--- src/rtl/lift_fifo_if.sv ---
// Handshake and status bundle for lift_fifo: the writer/reader side is the
// master, the FIFO itself is the slave.
interface lift_fifo_if #(
    parameter int WIDTH = 15,
    parameter int DEPTH = 16
);
    localparam int CW = $clog2(DEPTH) + 1;

    logic             enw;
    logic [WIDTH-1:0] datain;
    logic             enr;
    logic             clr_err;
    logic [WIDTH-1:0] dataout;
    logic             valid;
    logic             empty;
    logic             full;
    logic             almost_empty;
    logic             almost_full;
    logic [CW-1:0]    count;
    logic             overflow;
    logic             underflow;

    modport master (
        output enw, datain, enr, clr_err,
        input  dataout, valid, empty, full, almost_empty, almost_full,
               count, overflow, underflow
    );

    modport slave (
        input  enw, datain, enr, clr_err,
        output dataout, valid, empty, full, almost_empty, almost_full,
               count, overflow, underflow
    );
endinterface

--- src/rtl/lift_fifo.sv ---
// Synchronous circular-buffer FIFO with registered read data, registered
// status flags and sticky overflow/underflow error flags.
module lift_fifo #(
    parameter int WIDTH     = 15,
    parameter int DEPTH     = 16,
    parameter int AFULL_TH  = DEPTH - 2,
    parameter int AEMPTY_TH = 2
) (
    input logic       clk,
    input logic       rst_n,
    lift_fifo_if.slave bus
);
    localparam int AW = $clog2(DEPTH);
    localparam int CW = AW + 1;

    logic [WIDTH-1:0] mem [DEPTH];

    logic [AW-1:0]    wr_ptr_q, wr_ptr_d;
    logic [AW-1:0]    rd_ptr_q, rd_ptr_d;
    logic [CW-1:0]    count_q, count_d;
    logic [WIDTH-1:0] dout_q, dout_d;
    logic             valid_q, valid_d;
    logic             empty_q, empty_d;
    logic             full_q, full_d;
    logic             aempty_q, aempty_d;
    logic             afull_q, afull_d;
    logic             ovf_q, ovf_d;
    logic             unf_q, unf_d;
    logic             wr_acc_s, rd_acc_s;

    // Accept decisions and next-state for pointers, count, read data and flags
    always_comb begin
        wr_acc_s = bus.enw & (~full_q | bus.enr);
        rd_acc_s = bus.enr & ~empty_q;

        if (wr_acc_s) begin
            wr_ptr_d = wr_ptr_q + AW'(1'b1);
        end else begin
            wr_ptr_d = wr_ptr_q;
        end

        if (rd_acc_s) begin
            rd_ptr_d = rd_ptr_q + AW'(1'b1);
            dout_d   = mem[rd_ptr_q];
            valid_d  = 1'b1;
        end else begin
            rd_ptr_d = rd_ptr_q;
            dout_d   = dout_q;
            valid_d  = 1'b0;
        end

        case ({wr_acc_s, rd_acc_s})
            2'b10:   count_d = count_q + CW'(1'b1);
            2'b01:   count_d = count_q - CW'(1'b1);
            default: count_d = count_q;
        endcase

        // A fresh error in the same cycle as clr_err keeps the flag set
        if (bus.enw & ~wr_acc_s) begin
            ovf_d = 1'b1;
        end else if (bus.clr_err) begin
            ovf_d = 1'b0;
        end else begin
            ovf_d = ovf_q;
        end

        if (bus.enr & empty_q) begin
            unf_d = 1'b1;
        end else if (bus.clr_err) begin
            unf_d = 1'b0;
        end else begin
            unf_d = unf_q;
        end

        empty_d  = (count_d == CW'(1'b0));
        full_d   = (count_d == CW'(DEPTH));
        aempty_d = (count_d <= CW'(AEMPTY_TH));
        afull_d  = (count_d >= CW'(AFULL_TH));
    end

    // Control and status registers with synchronous active-low reset
    always_ff @(posedge clk) begin
        if (!rst_n) begin
            wr_ptr_q <= {AW{1'b0}};
            rd_ptr_q <= {AW{1'b0}};
            count_q  <= {CW{1'b0}};
            dout_q   <= {WIDTH{1'b0}};
            valid_q  <= 1'b0;
            empty_q  <= 1'b1;
            full_q   <= 1'b0;
            aempty_q <= 1'b1;
            afull_q  <= 1'b0;
            ovf_q    <= 1'b0;
            unf_q    <= 1'b0;
        end else begin
            wr_ptr_q <= wr_ptr_d;
            rd_ptr_q <= rd_ptr_d;
            count_q  <= count_d;
            dout_q   <= dout_d;
            valid_q  <= valid_d;
            empty_q  <= empty_d;
            full_q   <= full_d;
            aempty_q <= aempty_d;
            afull_q  <= afull_d;
            ovf_q    <= ovf_d;
            unf_q    <= unf_d;
        end
    end

    // Storage array; left unreset so it can map onto RAM
    always_ff @(posedge clk) begin
        if (rst_n && wr_acc_s) begin
            mem[wr_ptr_q] <= bus.datain;
        end else begin
            mem[wr_ptr_q] <= mem[wr_ptr_q];
        end
    end

    assign bus.dataout      = dout_q;
    assign bus.valid        = valid_q;
    assign bus.empty        = empty_q;
    assign bus.full         = full_q;
    assign bus.almost_empty = aempty_q;
    assign bus.almost_full  = afull_q;
    assign bus.count        = count_q;
    assign bus.overflow     = ovf_q;
    assign bus.underflow    = unf_q;
endmodule

--- src/flat_wrapper.sv ---
// flat-port wrapper written by rule: the top's interface ports become plain ports
module lift_fifo_flat 
#(
    parameter int WIDTH     = 15,
    parameter int DEPTH     = 16,
    parameter int AFULL_TH  = DEPTH - 2,
    parameter int AEMPTY_TH = 2
)
  (clk, rst_n, bus_enw, bus_datain, bus_enr, bus_clr_err, bus_dataout, bus_valid, bus_empty, bus_full, bus_almost_empty, bus_almost_full, bus_count, bus_overflow, bus_underflow);
  lift_fifo_if #(.WIDTH(WIDTH), .DEPTH(DEPTH)) bus_i ();
  input logic clk;
  input logic rst_n;
  input wire logic [$bits(bus_i.enw)-1:0] bus_enw;
  input wire logic [$bits(bus_i.datain)-1:0] bus_datain;
  input wire logic [$bits(bus_i.enr)-1:0] bus_enr;
  input wire logic [$bits(bus_i.clr_err)-1:0] bus_clr_err;
  output wire logic [$bits(bus_i.dataout)-1:0] bus_dataout;
  output wire logic [$bits(bus_i.valid)-1:0] bus_valid;
  output wire logic [$bits(bus_i.empty)-1:0] bus_empty;
  output wire logic [$bits(bus_i.full)-1:0] bus_full;
  output wire logic [$bits(bus_i.almost_empty)-1:0] bus_almost_empty;
  output wire logic [$bits(bus_i.almost_full)-1:0] bus_almost_full;
  output wire logic [$bits(bus_i.count)-1:0] bus_count;
  output wire logic [$bits(bus_i.overflow)-1:0] bus_overflow;
  output wire logic [$bits(bus_i.underflow)-1:0] bus_underflow;
  assign bus_i.enw = bus_enw;
  assign bus_i.datain = bus_datain;
  assign bus_i.enr = bus_enr;
  assign bus_i.clr_err = bus_clr_err;
  assign bus_dataout = bus_i.dataout;
  assign bus_valid = bus_i.valid;
  assign bus_empty = bus_i.empty;
  assign bus_full = bus_i.full;
  assign bus_almost_empty = bus_i.almost_empty;
  assign bus_almost_full = bus_i.almost_full;
  assign bus_count = bus_i.count;
  assign bus_overflow = bus_i.overflow;
  assign bus_underflow = bus_i.underflow;
  lift_fifo #(.WIDTH(WIDTH), .DEPTH(DEPTH), .AFULL_TH(AFULL_TH), .AEMPTY_TH(AEMPTY_TH)) u_core (.clk(clk), .rst_n(rst_n), .bus(bus_i));
endmodule
--- config.mk ---
export PLATFORM = ihp-sg13g2
export DESIGN_NAME = lift_fifo_flat
export DESIGN_NICKNAME = d
export VERILOG_FILES = /design/src/rtl/lift_fifo_if.sv /design/src/rtl/lift_fifo.sv /design/src/flat_wrapper.sv
export SDC_FILE = /design/constraint.sdc
export NUM_CORES = 1
export LEC_CHECK = 0
export ABC_AREA = 1
export ABC_CLOCK_PERIOD_IN_PS = 3250
export BUFFER_PORTS_ARGS = -buffer_cell sg13g2_buf_2
export CORE_ASPECT_RATIO = 1.2
export CORE_MARGIN = 25
export CORE_UTILIZATION = 40
export DETAILED_ROUTE_END_ITERATION = 8
export GPL_ROUTABILITY_DRIVEN = 0
export GPL_TIMING_DRIVEN = 0
export HOLD_SLACK_MARGIN = 0.03
export PLACE_DENSITY_LB_ADDON = 0.05
export SYNTH_ARGS = -nofsm -noshare
export SYNTH_HDL_FRONTEND = slang
export SYNTH_SLANG_ARGS = --single-unit
--- constraint.sdc ---
create_clock -name clk -period 3.25 [get_ports clk]
set_input_delay 0.1625 -clock clk [delete_from_list [all_inputs] [get_ports clk]]
set_output_delay 0.1625 -clock clk [all_outputs]
set_load 0.02 [all_outputs]
---- Word-level counts from Yosys, hierarchy flattened ----
Memories as Yosys holds them, arrays and structs flattened. A register that Yosys moved wholly into a read port is not among the register bits.
Cells that the tools add are included.
word-level totals
  register bits ........................... 20
  word-level logic and storage cells ...... 45
  RAM bits ................................ 240
  output and inout port bits .............. 27
  memories ................................ 1
cells by class
  equal/unequal tests ..................... 4
  magnitude comparators ................... 2
  add/sub/neg operators ................... 4
  bitwise gates (word level) .............. 9
  reductions and logical operators ........ 6
  muxes and demuxes ....................... 9
memories
  memory      words  width  rd ports  clocked after memory_dff  write ports  RTL line         text
  u_core.mem  16     15     1         1                         1            lift_fifo.sv:16  logic [WIDTH-1:0] mem [DEPTH];
operators with widths
  cell                                                                   number
  15-bit two-way mux                                                     1
  5-bit one-hot mux with 2 select lines                                  1
  4-bit by 1-bit adder with 4-bit output, second input constant          2
  1-bit two-way mux                                                      7
  5-bit by 1-bit adder with 5-bit output, second input constant          1
  5-bit equality test, second input constant                             1
  5-bit by 4-bit >= comparator with 1-bit output, second input constant  1
  5-bit by 2-bit <= comparator with 1-bit output, second input constant  1
  5-bit logical NOT                                                      1
  5-bit by 1-bit subtractor with 5-bit output, second input constant     1
  1-bit AND                                                              4
  2-bit nonzero test                                                     2
  1-bit inverter                                                         3
  2-bit by 1-bit equality test with 1-bit output, second input constant  1
  2-bit equality test, second input constant                             1
  1-bit bitwise OR                                                       2
  2-bit AND reduction                                                    1
  1-bit logical AND                                                      1
  1-bit logical NOT                                                      1
  0-bit != test                                                          1

---- Logic depth before layout (Yosys ltp) ----
Gate-level depths: netlist (run 1).
  word-level depth ........................ 7
  depth in mapped cells ................... 13

---- Worst setup path after synthesis (run 1) ----
Ideal clock, no wire load.
  kind .................................... register to register
  from .................................... register u_core.empty_q, in the netlist u_core.bus.empty
  to ...................................... register u_core.full_q, in the netlist u_core.bus.full
  library setup time ...................... 0.123 ns
  data arrival time ....................... 1.011 ns
  setup slack ............................. 2.115 ns
  path buffers ............................ 0
  period minus slack after synthesis ...... 1.135 ns
  cell stages (with the launch flop) ...... 11
  cell sequence ........................... dfrbpq_1 > inv_4 > nand2_2 > nor2_2 > nand2_2 > nor2b_1 > xnor2_1 > a21oi_1 > nand2_1 > nor2_2 > nor2b_2
between the ends
  cells in the longest elaborated chain, start to end .. 5
  elaborated cells between the ends (all ways) .. 6
RTL lines
  element                                                                                RTL line          text
  start: declaration                                                                     lift_fifo.sv:23   logic empty_q, empty_d;
  start signal: assignment                                                               lift_fifo.sv:101  empty_q <= empty_d;
  1-bit inverter *                                                                       lift_fifo.sv:34   rd_acc_s = bus.enr & ~empty_q;
  1-bit AND *                                                                            lift_fifo.sv:34
  2-bit by 1-bit equality test with 1-bit output or 2-bit equality test (tied branches)  lift_fifo.sv:52   case ({wr_acc_s, rd_acc_s})
  5-bit one-hot mux with 2 select lines *                                                lift_fifo.sv:52
  5-bit equality test *                                                                  lift_fifo.sv:76   full_d = (count_d == CW'(DEPTH));
  end signal: assignment                                                                 lift_fifo.sv:102  full_q <= full_d;
  end: declaration                                                                       lift_fifo.sv:24   logic full_q, full_d;
Every way passes the cells marked *; elsewhere a longest branch is shown, timed or not.
A chain may end at the register's enable or synchronous reset.

==> metrics, run 1 <==
run status finished, final reports clean; Peak VDD IR 0.0102 V; global-route congestion overflow total 0; residual DRC count 0; Setup-failing EPs final 0; pin count of the biggest net entering global routing 9; measured slew at the worst slew-check pin 0.458 ns; # Max-Cap Violations 0; portion of the post-synthesis area used by sequential elements 0.582; endpoint kind of the worst setup timing path flop; vertical extent of the die 314 um; fraction of post-synthesis cell area in the top cell type by area 0.582; PnR Total Power 8.97 mW; type of the tightest min-delay check in2reg; total number of nets in the final design 1886; core area 57100 um^2; tightest slew margin relative to the limit 0.817; share of the clock period used by the worst path 0.663; Most used DFF post-synth sg13g2_dfrbpq_1; pwr dens 315 nW/um^2; Yosys warning total 1; mean cell area of the mapped netlist 16.7 um^2; I/O pin cnt 47; total via count in the routed design 11300; setup repair after global routing missed its margin no; Synth-to-Final Area Change 22.9%; global-route wire length before repair 90.7 mm; maximum fanout encountered on the critical timing path 8; number of max-fanout violations in the final report 0; fraction of layout instances using a drive strength above 1 0.105; drt wl/cell 34.4 um; effective utilization at floorplan 0.405; number of inserted diodes 0; clock slew at the register clock pins of the worst setup and hold paths 0.03 ns; Final Max Slew Viols 0; Hold Path Cell Cnt 4; site row count 69; inserted tap cell count 0; area enclosed by the die boundary 84500 um^2; post-DP HPWL 50.1 mm; synthesized instance count 1389; antenna violations before repair 0; number of buffers added by the clock tree synthesis step 44; worst setup path category reg2reg; depth of the most critical reg-to-reg path 10; Data required, critical path 3.44 ns; post-synth design cell area 23100 um^2; cell accounting for the most synthesized area sg13g2_dfrbpq_1; Tot GR Track Use 0.0987; horizontal die dimension 270 um; Longest Clk Path Bufs 3; TritonCTS clock tree built; biggest area contributors in the synthesized netlist sg13g2_dfrbpq_1 58%, sg13g2_o21ai_1 12%, sg13g2_nand2_1 9.1%; most frequent cell after synthesis sg13g2_o21ai_1; Post-DP Area 26300 um^2; post-route ant nets 0; Arr. time, crit path 2.35 ns; number of hold violations in the final report 0; cell area after layout 28500 um^2; Max Clk Rate 464 MHz; Clock Skew 0.0122 ns; Clk Latency, worst-skew pair 0.32 ns; iteration-0 DRC count of the detailed router 748; Setup TNS Final 0 ns; post-synth cell types 31; number of port buffers 45; final WL 64.3 mm; crit path launch type flop; root buffer cell sg13g2_buf_8; most numerous cell types in the synthesized netlist 306 x sg13g2_o21ai_1, 290 x sg13g2_nand2_1, 275 x sg13g2_dfrbpq_1; depth of the CTS H-tree 3; TritonCTS sink count 275; minimum clock period after layout 2.16 ns; detail-routed via count per cell 6.03; vias in the first global route 11200; Initial DRT Pass Iterations 4; Fill cells 3407; flip-flop and latch count after synthesis 275; Leakage 1920 nW
-- worst max-delay path, stage by stage (launching register included) --
cell	delay (ns)
sg13g2_dfrbpq_1	0.17
sg13g2_buf_2	0.10
sg13g2_buf_1	0.26
sg13g2_buf_2	0.17
sg13g2_buf_1	0.33
sg13g2_buf_1	0.21
sg13g2_buf_1	0.30
sg13g2_a221oi_1	0.10
sg13g2_o21ai_1	0.07
sg13g2_nand3_1	0.20
sg13g2_a21oi_1	0.12
-- state kept, by name (all words and copies together) (netlist names) --
signal and cells:
u_core.mem 240, u_core.bus.underflow 1, u_core.bus.almost_full 1, u_core.bus.overflow 1, u_core.bus.empty 1, u_core.rd_ptr_q 4
u_core.bus.full 1, u_core.wr_ptr_q 4, u_core.bus.valid 1, u_core.bus.count 5, u_core.bus.dataout 15, u_core.bus.almost_empty 1
-- kinds of logic after synthesis --
family                 synth area share
flip-flops                        0.582
buffers and inverters            0.0575
AND/OR/NAND/NOR                   0.189
other                          0.000314
XOR/XNOR                        0.00188
AO/OA/AOI/OAI                     0.170
-- layer usage --
metal | share of wire | wire length [um] | GRT usage
Metal2 | 0.50 | 31900 | 0.237
Metal3 | 0.44 | 28600 | 0.158
Metal4 | 0.059 | 3780 | 0.00758
Metal5 | 0.000093 | 6 | 0
-- what timing repair did --
item	in CTS	in global routing
setup buffers	0	0
gates resized for setup	0	0
endpoints found under the hold margin	1	1
hold buffers	2	1
-- layout by cell type (no fill, tap or decap), types with 2 or more instances in the layout --
master and instances:
sg13g2_o21ai_1 306, sg13g2_inv_1 37, sg13g2_a22oi_1 21, sg13g2_buf_2 91, sg13g2_inv_4 2, sg13g2_nand2_1 290, sg13g2_nor4_2 2, sg13g2_dfrbpq_1 275
sg13g2_inv_2 5, sg13g2_and2_1 7, sg13g2_a21oi_1 62, sg13g2_nand2_2 13, sg13g2_buf_1 152, sg13g2_dlygate4sd3_1 3, sg13g2_nand2b_1 70, sg13g2_a21oi_2 2
sg13g2_a221oi_1 20, sg13g2_a21o_1 3, sg13g2_buf_4 22, sg13g2_xnor2_1 3, sg13g2_buf_16 41, sg13g2_tiehi 275, sg13g2_nor2_1 47, sg13g2_nor3_1 2
sg13g2_nor2_2 6, sg13g2_buf_8 10, sg13g2_nand3_1 97
-- path summary, 6_finish.rpt --
check	slack (ns)	end	from
max reg2reg	1.09	u_core.bus.dataout[13]	u_core.rd_ptr_q[2]
min	0.09	u_core.bus.overflow	bus_enr
min reg2reg	0.28	u_core.mem[1][7]	u_core.mem[1][7]
max	1.09	u_core.bus.dataout[13]	u_core.rd_ptr_q[2]
-- report_power, final --
part | internal [mW] | total, mW | switching (mW)
clock | 2.03 | 3.10 | 1.07
combinational | 0.288 | 0.812 | 0.523
sequential | 4.96 | 5.06 | 0.0940
total | 7.28 | 8.97 | 1.69
-- layout make-up --
type                    instances  area, um^2  share of cell area
plain buffers                 112        1070              0.0377
clock buffers                  50        2070              0.0728
inverters                      44         259             0.00912
multi-input cells             957        8340               0.293
flip-flops and latches        275       13500               0.473
tie cells                     275        2000              0.0701
repair buffers                157        1250              0.0439
-- metrics by stage --
stage,utilization,setup slack (ns),std cells,hold slack [ns]
after CTS,0.498,1.04,1869,0.0333
after detailed placement,0.461,1.06,1817,0.279
after global routing,0.498,0.882,1870,0.0575
after floorplan,-,2.12,1663,0.265
after global placement,0.447,1.58,1708,0.276
final,0.498,1.09,1870,0.0877
Power figures use the tool's default switching activity.
==> inputs of run 2 (changes only) <==
--- a/config.mk
+++ b/config.mk
@@ -6,7 +6,7 @@
 export NUM_CORES = 1
 export LEC_CHECK = 0
 export ABC_AREA = 1
-export ABC_CLOCK_PERIOD_IN_PS = 3250
+export ABC_CLOCK_PERIOD_IN_PS = 2000
 export BUFFER_PORTS_ARGS = -buffer_cell sg13g2_buf_2
 export CORE_ASPECT_RATIO = 1.2
 export CORE_MARGIN = 25
==> constraint.sdc (replaced) <==
create_clock -name clk -period 2 [get_ports clk]
set_input_delay 0.1 -clock clk [delete_from_list [all_inputs] [get_ports clk]]
set_output_delay 0.1 -clock clk [all_outputs]
set_load 0.02 [all_outputs]
==> metrics, run 2 (synthesis results as in run 1) <==
share of the clock period used by the worst path 0.963 (+0.300); # Max-Cap Violations 0 (unchanged); root buffer cell sg13g2_buf_8; inserted tap cell count 0 (unchanged); setup repair after global routing missed its margin no; residual DRC count 0 (unchanged); Final Max Slew Viols 0 (unchanged); routed length on Metal3 28.5 mm (-0.16%); Clock Skew 0.0116 ns (-0.000683 ns); maximum fanout encountered on the critical timing path 8 (unchanged); vias in the first global route 11200 (+0.11%); core area 57100 um^2 (unchanged); depth of the most critical reg-to-reg path 10 (unchanged); Clk Latency, worst-skew pair 0.32 ns (about the same); count of non-filler cells in the finished layout 1873 (+0.16%); run status finished, final reports clean; number of buffers added by the clock tree synthesis step 44 (unchanged); Leakage 1920 nW (-0.16%); Data required, critical path 2.19 ns (-1.25 ns); P_int 11.8 mW (+63%); register with the highest flop count u_core.mem; Tot GR Track Use 0.0988 (+0.000113); effective utilization at floorplan 0.405 (unchanged); iteration-0 DRC count of the detailed router 729 (-2.5%); share of total power in combinational logic 0.091 (about the same); total number of nets in the final design 1889 (+0.16%); horizontal die dimension 270 um (unchanged); global-route congestion overflow total 0 (unchanged); total placed cells including tap cells 1817 (unchanged); Longest Clk Path Bufs 3 (unchanged); vertical extent of the die 314 um (unchanged); sequential cell fraction of total power 0.563 (about the same); clock group share of total power 0.346 (about the same); antenna violations before repair 0 (unchanged); depth of the CTS H-tree 3 (unchanged); cell area after layout 28600 um^2 (+0.35%); Metal4 Wirelength 3.81 mm (+0.95%); commonest non-fill, non-tap cell in the layout sg13g2_o21ai_1; number of max-fanout violations in the final report 0 (unchanged); number of hold violations in the final report 0 (unchanged); switch share 0.188 (+0.000332); post-route ant nets 0 (unchanged); TritonCTS clock tree built; clock slew at the register clock pins of the worst setup and hold paths 0.03 ns (about the same); type of the tightest min-delay check in2reg; crit path launch type flop; number of port buffers 45 (unchanged); Setup-failing EPs final 0 (unchanged); Synth-to-Final Area Change 23.4%; drt wl/cell 34.4 um (about the same); global-route wire length before repair 90.8 mm (+0.13%); Sw Pwr 2.75 mW (+63%); Peak VDD IR 0.0165 V (+62%); area enclosed by the die boundary 84500 um^2 (unchanged); TritonCTS sink count 275 (unchanged); post-DP HPWL 50.1 mm (unchanged); Arr. time, crit path 2.12 ns (-0.23 ns); pwr dens 511 nW/um^2 (+62%); measured slew at the worst slew-check pin 0.463 ns (+0.00471 ns); total via count in the routed design 11300 (-0.071%); commonest non-fill, non-tap cells in the layout 306 x sg13g2_o21ai_1, 290 x sg13g2_nand2_1, 275 x sg13g2_dfrbpq_1, 275 x sg13g2_tiehi, 137 x sg13g2_buf_1; Place WS -0.192 ns (-1.25 ns); I/O pin cnt 47 (unchanged); count of buffers added by post-CTS timing repair for setup 0 (unchanged); tightest slew margin relative to the limit 0.815 (-0.00188); pin count of the biggest net entering global routing 9 (unchanged); site row count 69 (unchanged); final WL 64.4 mm (+0.24%); endpoint kind of the worst setup timing path flop; minimum clock period after layout 1.93 ns (-0.229 ns); wire length on Metal2 32.0 mm (+0.42%); Post-DP Area 26300 um^2 (unchanged); fraction of layout instances using a drive strength above 1 0.114 (+0.00891); detail-routed via count per cell 6.02 (-0.23%); Max Clk Rate 519 MHz (+12%); Hold Path Cell Cnt 3 (-1); number of inserted diodes 0 (unchanged); max FFs per register 240 (unchanged); worst setup path category reg2reg; Setup WS post-layout 0.0734 ns (-1.02 ns); Initial DRT Pass Iterations 4 (unchanged)
run 2: worst paths after layout:
kind | from | endpoint | slack, ns
max | u_core.rd_ptr_q[0] | u_core.bus.dataout[11] | 0.07
min | bus_datain[12] | u_core.mem[4][12] | 0.12
max reg2reg | u_core.rd_ptr_q[0] | u_core.bus.dataout[11] | 0.07
min reg2reg | u_core.mem[1][14] | u_core.mem[1][14] | 0.29
run 2: power groups by stage:
stage / Combinational [mW] / Clock (mW) / Sequential [mW]
after global routing: 1.49 / 5.25 / 8.24
after CTS: 1.32 / 5.06 / 8.21
after global placement: 1.24 / 0 / 8.27
final: 1.33 / 5.04 / 8.21
after detailed placement: 1.31 / 0 / 8.27
after floorplan: 0.799 / 0 / 8.27
run 2: metal layers:
metal   global-route usage  part of all wire
Metal2               0.238              0.50
Metal3               0.158              0.44
Metal4             0.00758             0.059
Metal5                   0           0.00062
run 2: area by class of cell:
cell class / count / area (um^2)
Fill cell: 3398 / 28500
Sequential cell: 275 / 13500
Multi-Input combinational cell: 957 / 8340
Clock buffer: 50 / 2070
Tie cell: 275 / 2000
Timing Repair Buffer: 160 / 1340
Buffer: 112 / 1070
Inverter: 44 / 261
run 2: through the flow:
| step | setup TNS [ns] | total power, mW | hold WS (ns) | util |
|---|---|---|---|---|
| after global routing | 0 | 15.0 | 0.104 | 0.500 |
| after CTS | 0 | 14.6 | 0.0985 | 0.500 |
| after detailed placement | -0.514 | 9.58 | 0.279 | 0.461 |
| after floorplan | 0 | 9.07 | 0.213 | - |
| final | 0 | 14.6 | 0.122 | 0.500 |
| after global placement | 0 | 9.51 | 0.276 | 0.447 |
run 2: timing repair:
item | 4_1_cts | 5_1_grt
gates resized for setup | 6 | 14
setup endpoints to repair | 4 | 9
hold endpoints to repair | 5 | 0
pin swaps | 0 | 1
hold buffers | 6 | 0
run 2: worst max-delay path, stage by stage, from the launching register on:
cell and delay, ns:
sg13g2_dfrbpq_1 0.19, sg13g2_buf_4 0.09, sg13g2_buf_1 0.18, sg13g2_inv_2 0.11, sg13g2_buf_1 0.21, sg13g2_buf_1 0.26, sg13g2_nor2_1 0.08, sg13g2_o21ai_1 0.28
sg13g2_nand3_1 0.21, sg13g2_and2_1 0.12, sg13g2_a21oi_1 0.06
==> inputs of run 3 (changes only) <==
--- a/config.mk
+++ b/config.mk
@@ -8,7 +8,6 @@
 export ABC_AREA = 1
 export ABC_CLOCK_PERIOD_IN_PS = 2000
 export BUFFER_PORTS_ARGS = -buffer_cell sg13g2_buf_2
-export CORE_ASPECT_RATIO = 1.2
 export CORE_MARGIN = 25
 export CORE_UTILIZATION = 40
 export DETAILED_ROUTE_END_ITERATION = 8
==> metrics, run 3 (synthesis results as in run 1) <==
Post-DP Area 26300 um^2 (unchanged); site row count 63 (-8.7%); measured slew at the worst slew-check pin 0.415 ns (-0.0473 ns); Arr. time, crit path 2.02 ns (-0.10 ns); root buffer cell sg13g2_buf_8; Longest Clk Path Bufs 3 (unchanged); worst setup path category reg2reg; max FFs per register 240 (unchanged); post-route ant nets 0 (unchanged); Leakage 1920 nW (+0.19%); iteration-0 DRC count of the detailed router 734 (+0.69%); vertical extent of the die 291 um (-7.3%); endpoint kind of the worst setup timing path flop; total via count in the routed design 11200 (-0.87%); count of non-filler cells in the finished layout 1872 (-0.053%); pin count of the biggest net entering global routing 9 (unchanged); total number of nets in the final design 1888 (-0.053%); vias in the first global route 11300 (+1.4%); Layout Utilization 0.499 (-0.00105); Peak VDD IR 0.00877 V (-47%); # Max-Cap Violations 0 (unchanged); Clk Latency, worst-skew pair 0.31 ns (about the same); register with the highest flop count u_core.mem; depth of the CTS H-tree 3 (unchanged); setup repair after global routing missed its margin no; run status finished, final reports clean; residual DRC count 0 (unchanged); clock slew at the register clock pins of the worst setup and hold paths 0.03 ns (about the same); TritonCTS clock tree built; final WL 64.9 mm (+0.84%); number of inserted diodes 0 (unchanged); number of hold violations in the final report 0 (unchanged); cell area after layout 28500 um^2 (about the same); number of max-fanout violations in the final report 0 (unchanged); number of port buffers 45 (unchanged); Max Clk Rate 543 MHz (+4.7%); type of the tightest min-delay check in2reg; PnR Total Power 14.6 mW (about the same); Place WS -0.176 ns (+0.0158 ns); Tot GR Track Use 0.0995 (+0.000756); maximum fanout encountered on the critical timing path 8 (unchanged); horizontal die dimension 291 um (+7.8%); fraction of layout instances using a drive strength above 1 0.113 (-0.00154); core area 57200 um^2 (+0.11%); Setup WS post-layout 0.159 ns (+0.0859 ns); antenna violations before repair 0 (unchanged); commonest non-fill, non-tap cell in the layout sg13g2_o21ai_1; tightest slew margin relative to the limit 0.834 (+0.0189); Final Max Slew Viols 0 (unchanged); Data required, critical path 2.18 ns (about the same); I/O pin cnt 47 (unchanged); Setup-failing EPs final 0 (unchanged); Fill cells 3388 (-0.29%); post-DP HPWL 50.5 mm (+0.83%); TritonCTS sink count 275 (unchanged); share of the clock period used by the worst path 0.920 (-0.0430); minimum clock period after layout 1.84 ns (-0.0859 ns); Hold WS 0.104 ns (-0.0176 ns); effective utilization at floorplan 0.405 (-0.000463); Clock Skew 0.0110 ns (-0.000527 ns); drt wl/cell 34.7 um (+0.89%); global-route wire length before repair 92.4 mm (+1.8%); detail-routed via count per cell 5.97 (-0.82%); area enclosed by the die boundary 84400 um^2 (-0.12%); global-route congestion overflow total 0 (unchanged); number of buffers added by the clock tree synthesis step 44 (unchanged); Setup TNS Final 0 ns (unchanged); Synth-to-Final Area Change 23.2% (about the same); inserted tap cell count 0 (unchanged); Initial DRT Pass Iterations 4 (unchanged); commonest non-fill, non-tap cells in the layout 306 x sg13g2_o21ai_1, 290 x sg13g2_nand2_1, 275 x sg13g2_dfrbpq_1, 275 x sg13g2_tiehi, 139 x sg13g2_buf_1; total placed cells including tap cells 1817 (unchanged); crit path launch type flop; pwr dens 511 nW/um^2 (about the same); count of buffers added by post-CTS timing repair for setup 0 (unchanged)
==> run 3: cell count changes in the layout (fill, tap and decap cells not counted) <==
cell	before	now
sg13g2_buf_2	103	102
sg13g2_dlygate4sd3_1	6	5
sg13g2_inv_2	6	5
sg13g2_buf_4	25	24
sg13g2_inv_1	36	37
sg13g2_buf_1	137	139
==> run 3: final timing paths <==
kind	depth (start not counted)	to	slack, ns	from
setup / recovery	10	u_core.bus.dataout[8]	0.16	u_core.rd_ptr_q[0]
hold / removal	5	u_core.wr_ptr_q[0]	0.10	bus_enw
setup reg to reg	10	u_core.bus.dataout[8]	0.16	u_core.rd_ptr_q[0]
hold reg to reg	2	u_core.mem[9][2]	0.28	u_core.mem[9][2]
==> run 3: layout make-up <==
class	instances	area, um^2	area share
timing repair buffer	159	1320	0.0461
buffer	112	1070	0.0376
tie	275	2000	0.0700
multi-input combinational	957	8340	0.292
clock buffer	50	2070	0.0726
inverter	44	259	0.00909
sequential	275	13500	0.472
==> run 3: repair_timing <==
action                     in CTS  in global routing
hold endpoints to repair        5                  0
resized for setup               8                  8
setup endpoints to repair       4                  8
hold buffers                    5                  0
==> run 3: critical path: stages, from the launching register on <==
cell	delay [ns]
sg13g2_dfrbpq_1	0.20
sg13g2_buf_4	0.11
sg13g2_buf_2	0.13
sg13g2_buf_2	0.14
sg13g2_buf_2	0.21
sg13g2_buf_1	0.20
sg13g2_buf_4	0.19
sg13g2_o21ai_1	0.08
sg13g2_o21ai_1	0.14
sg13g2_nand3_1	0.18
sg13g2_a21oi_1	0.11
==> run 3: where the power goes <==
group	internal (mW)	total, mW	switching, mW
registers	8.06	8.22	0.155
logic	0.477	1.32	0.846
clock network	3.30	5.04	1.74
==> run 3: per-layer routing <==
layer	track usage	routed length [um]
Metal5	0	34
Metal4	0.00609	2410
Metal3	0.171	30700
Metal2	0.227	31800
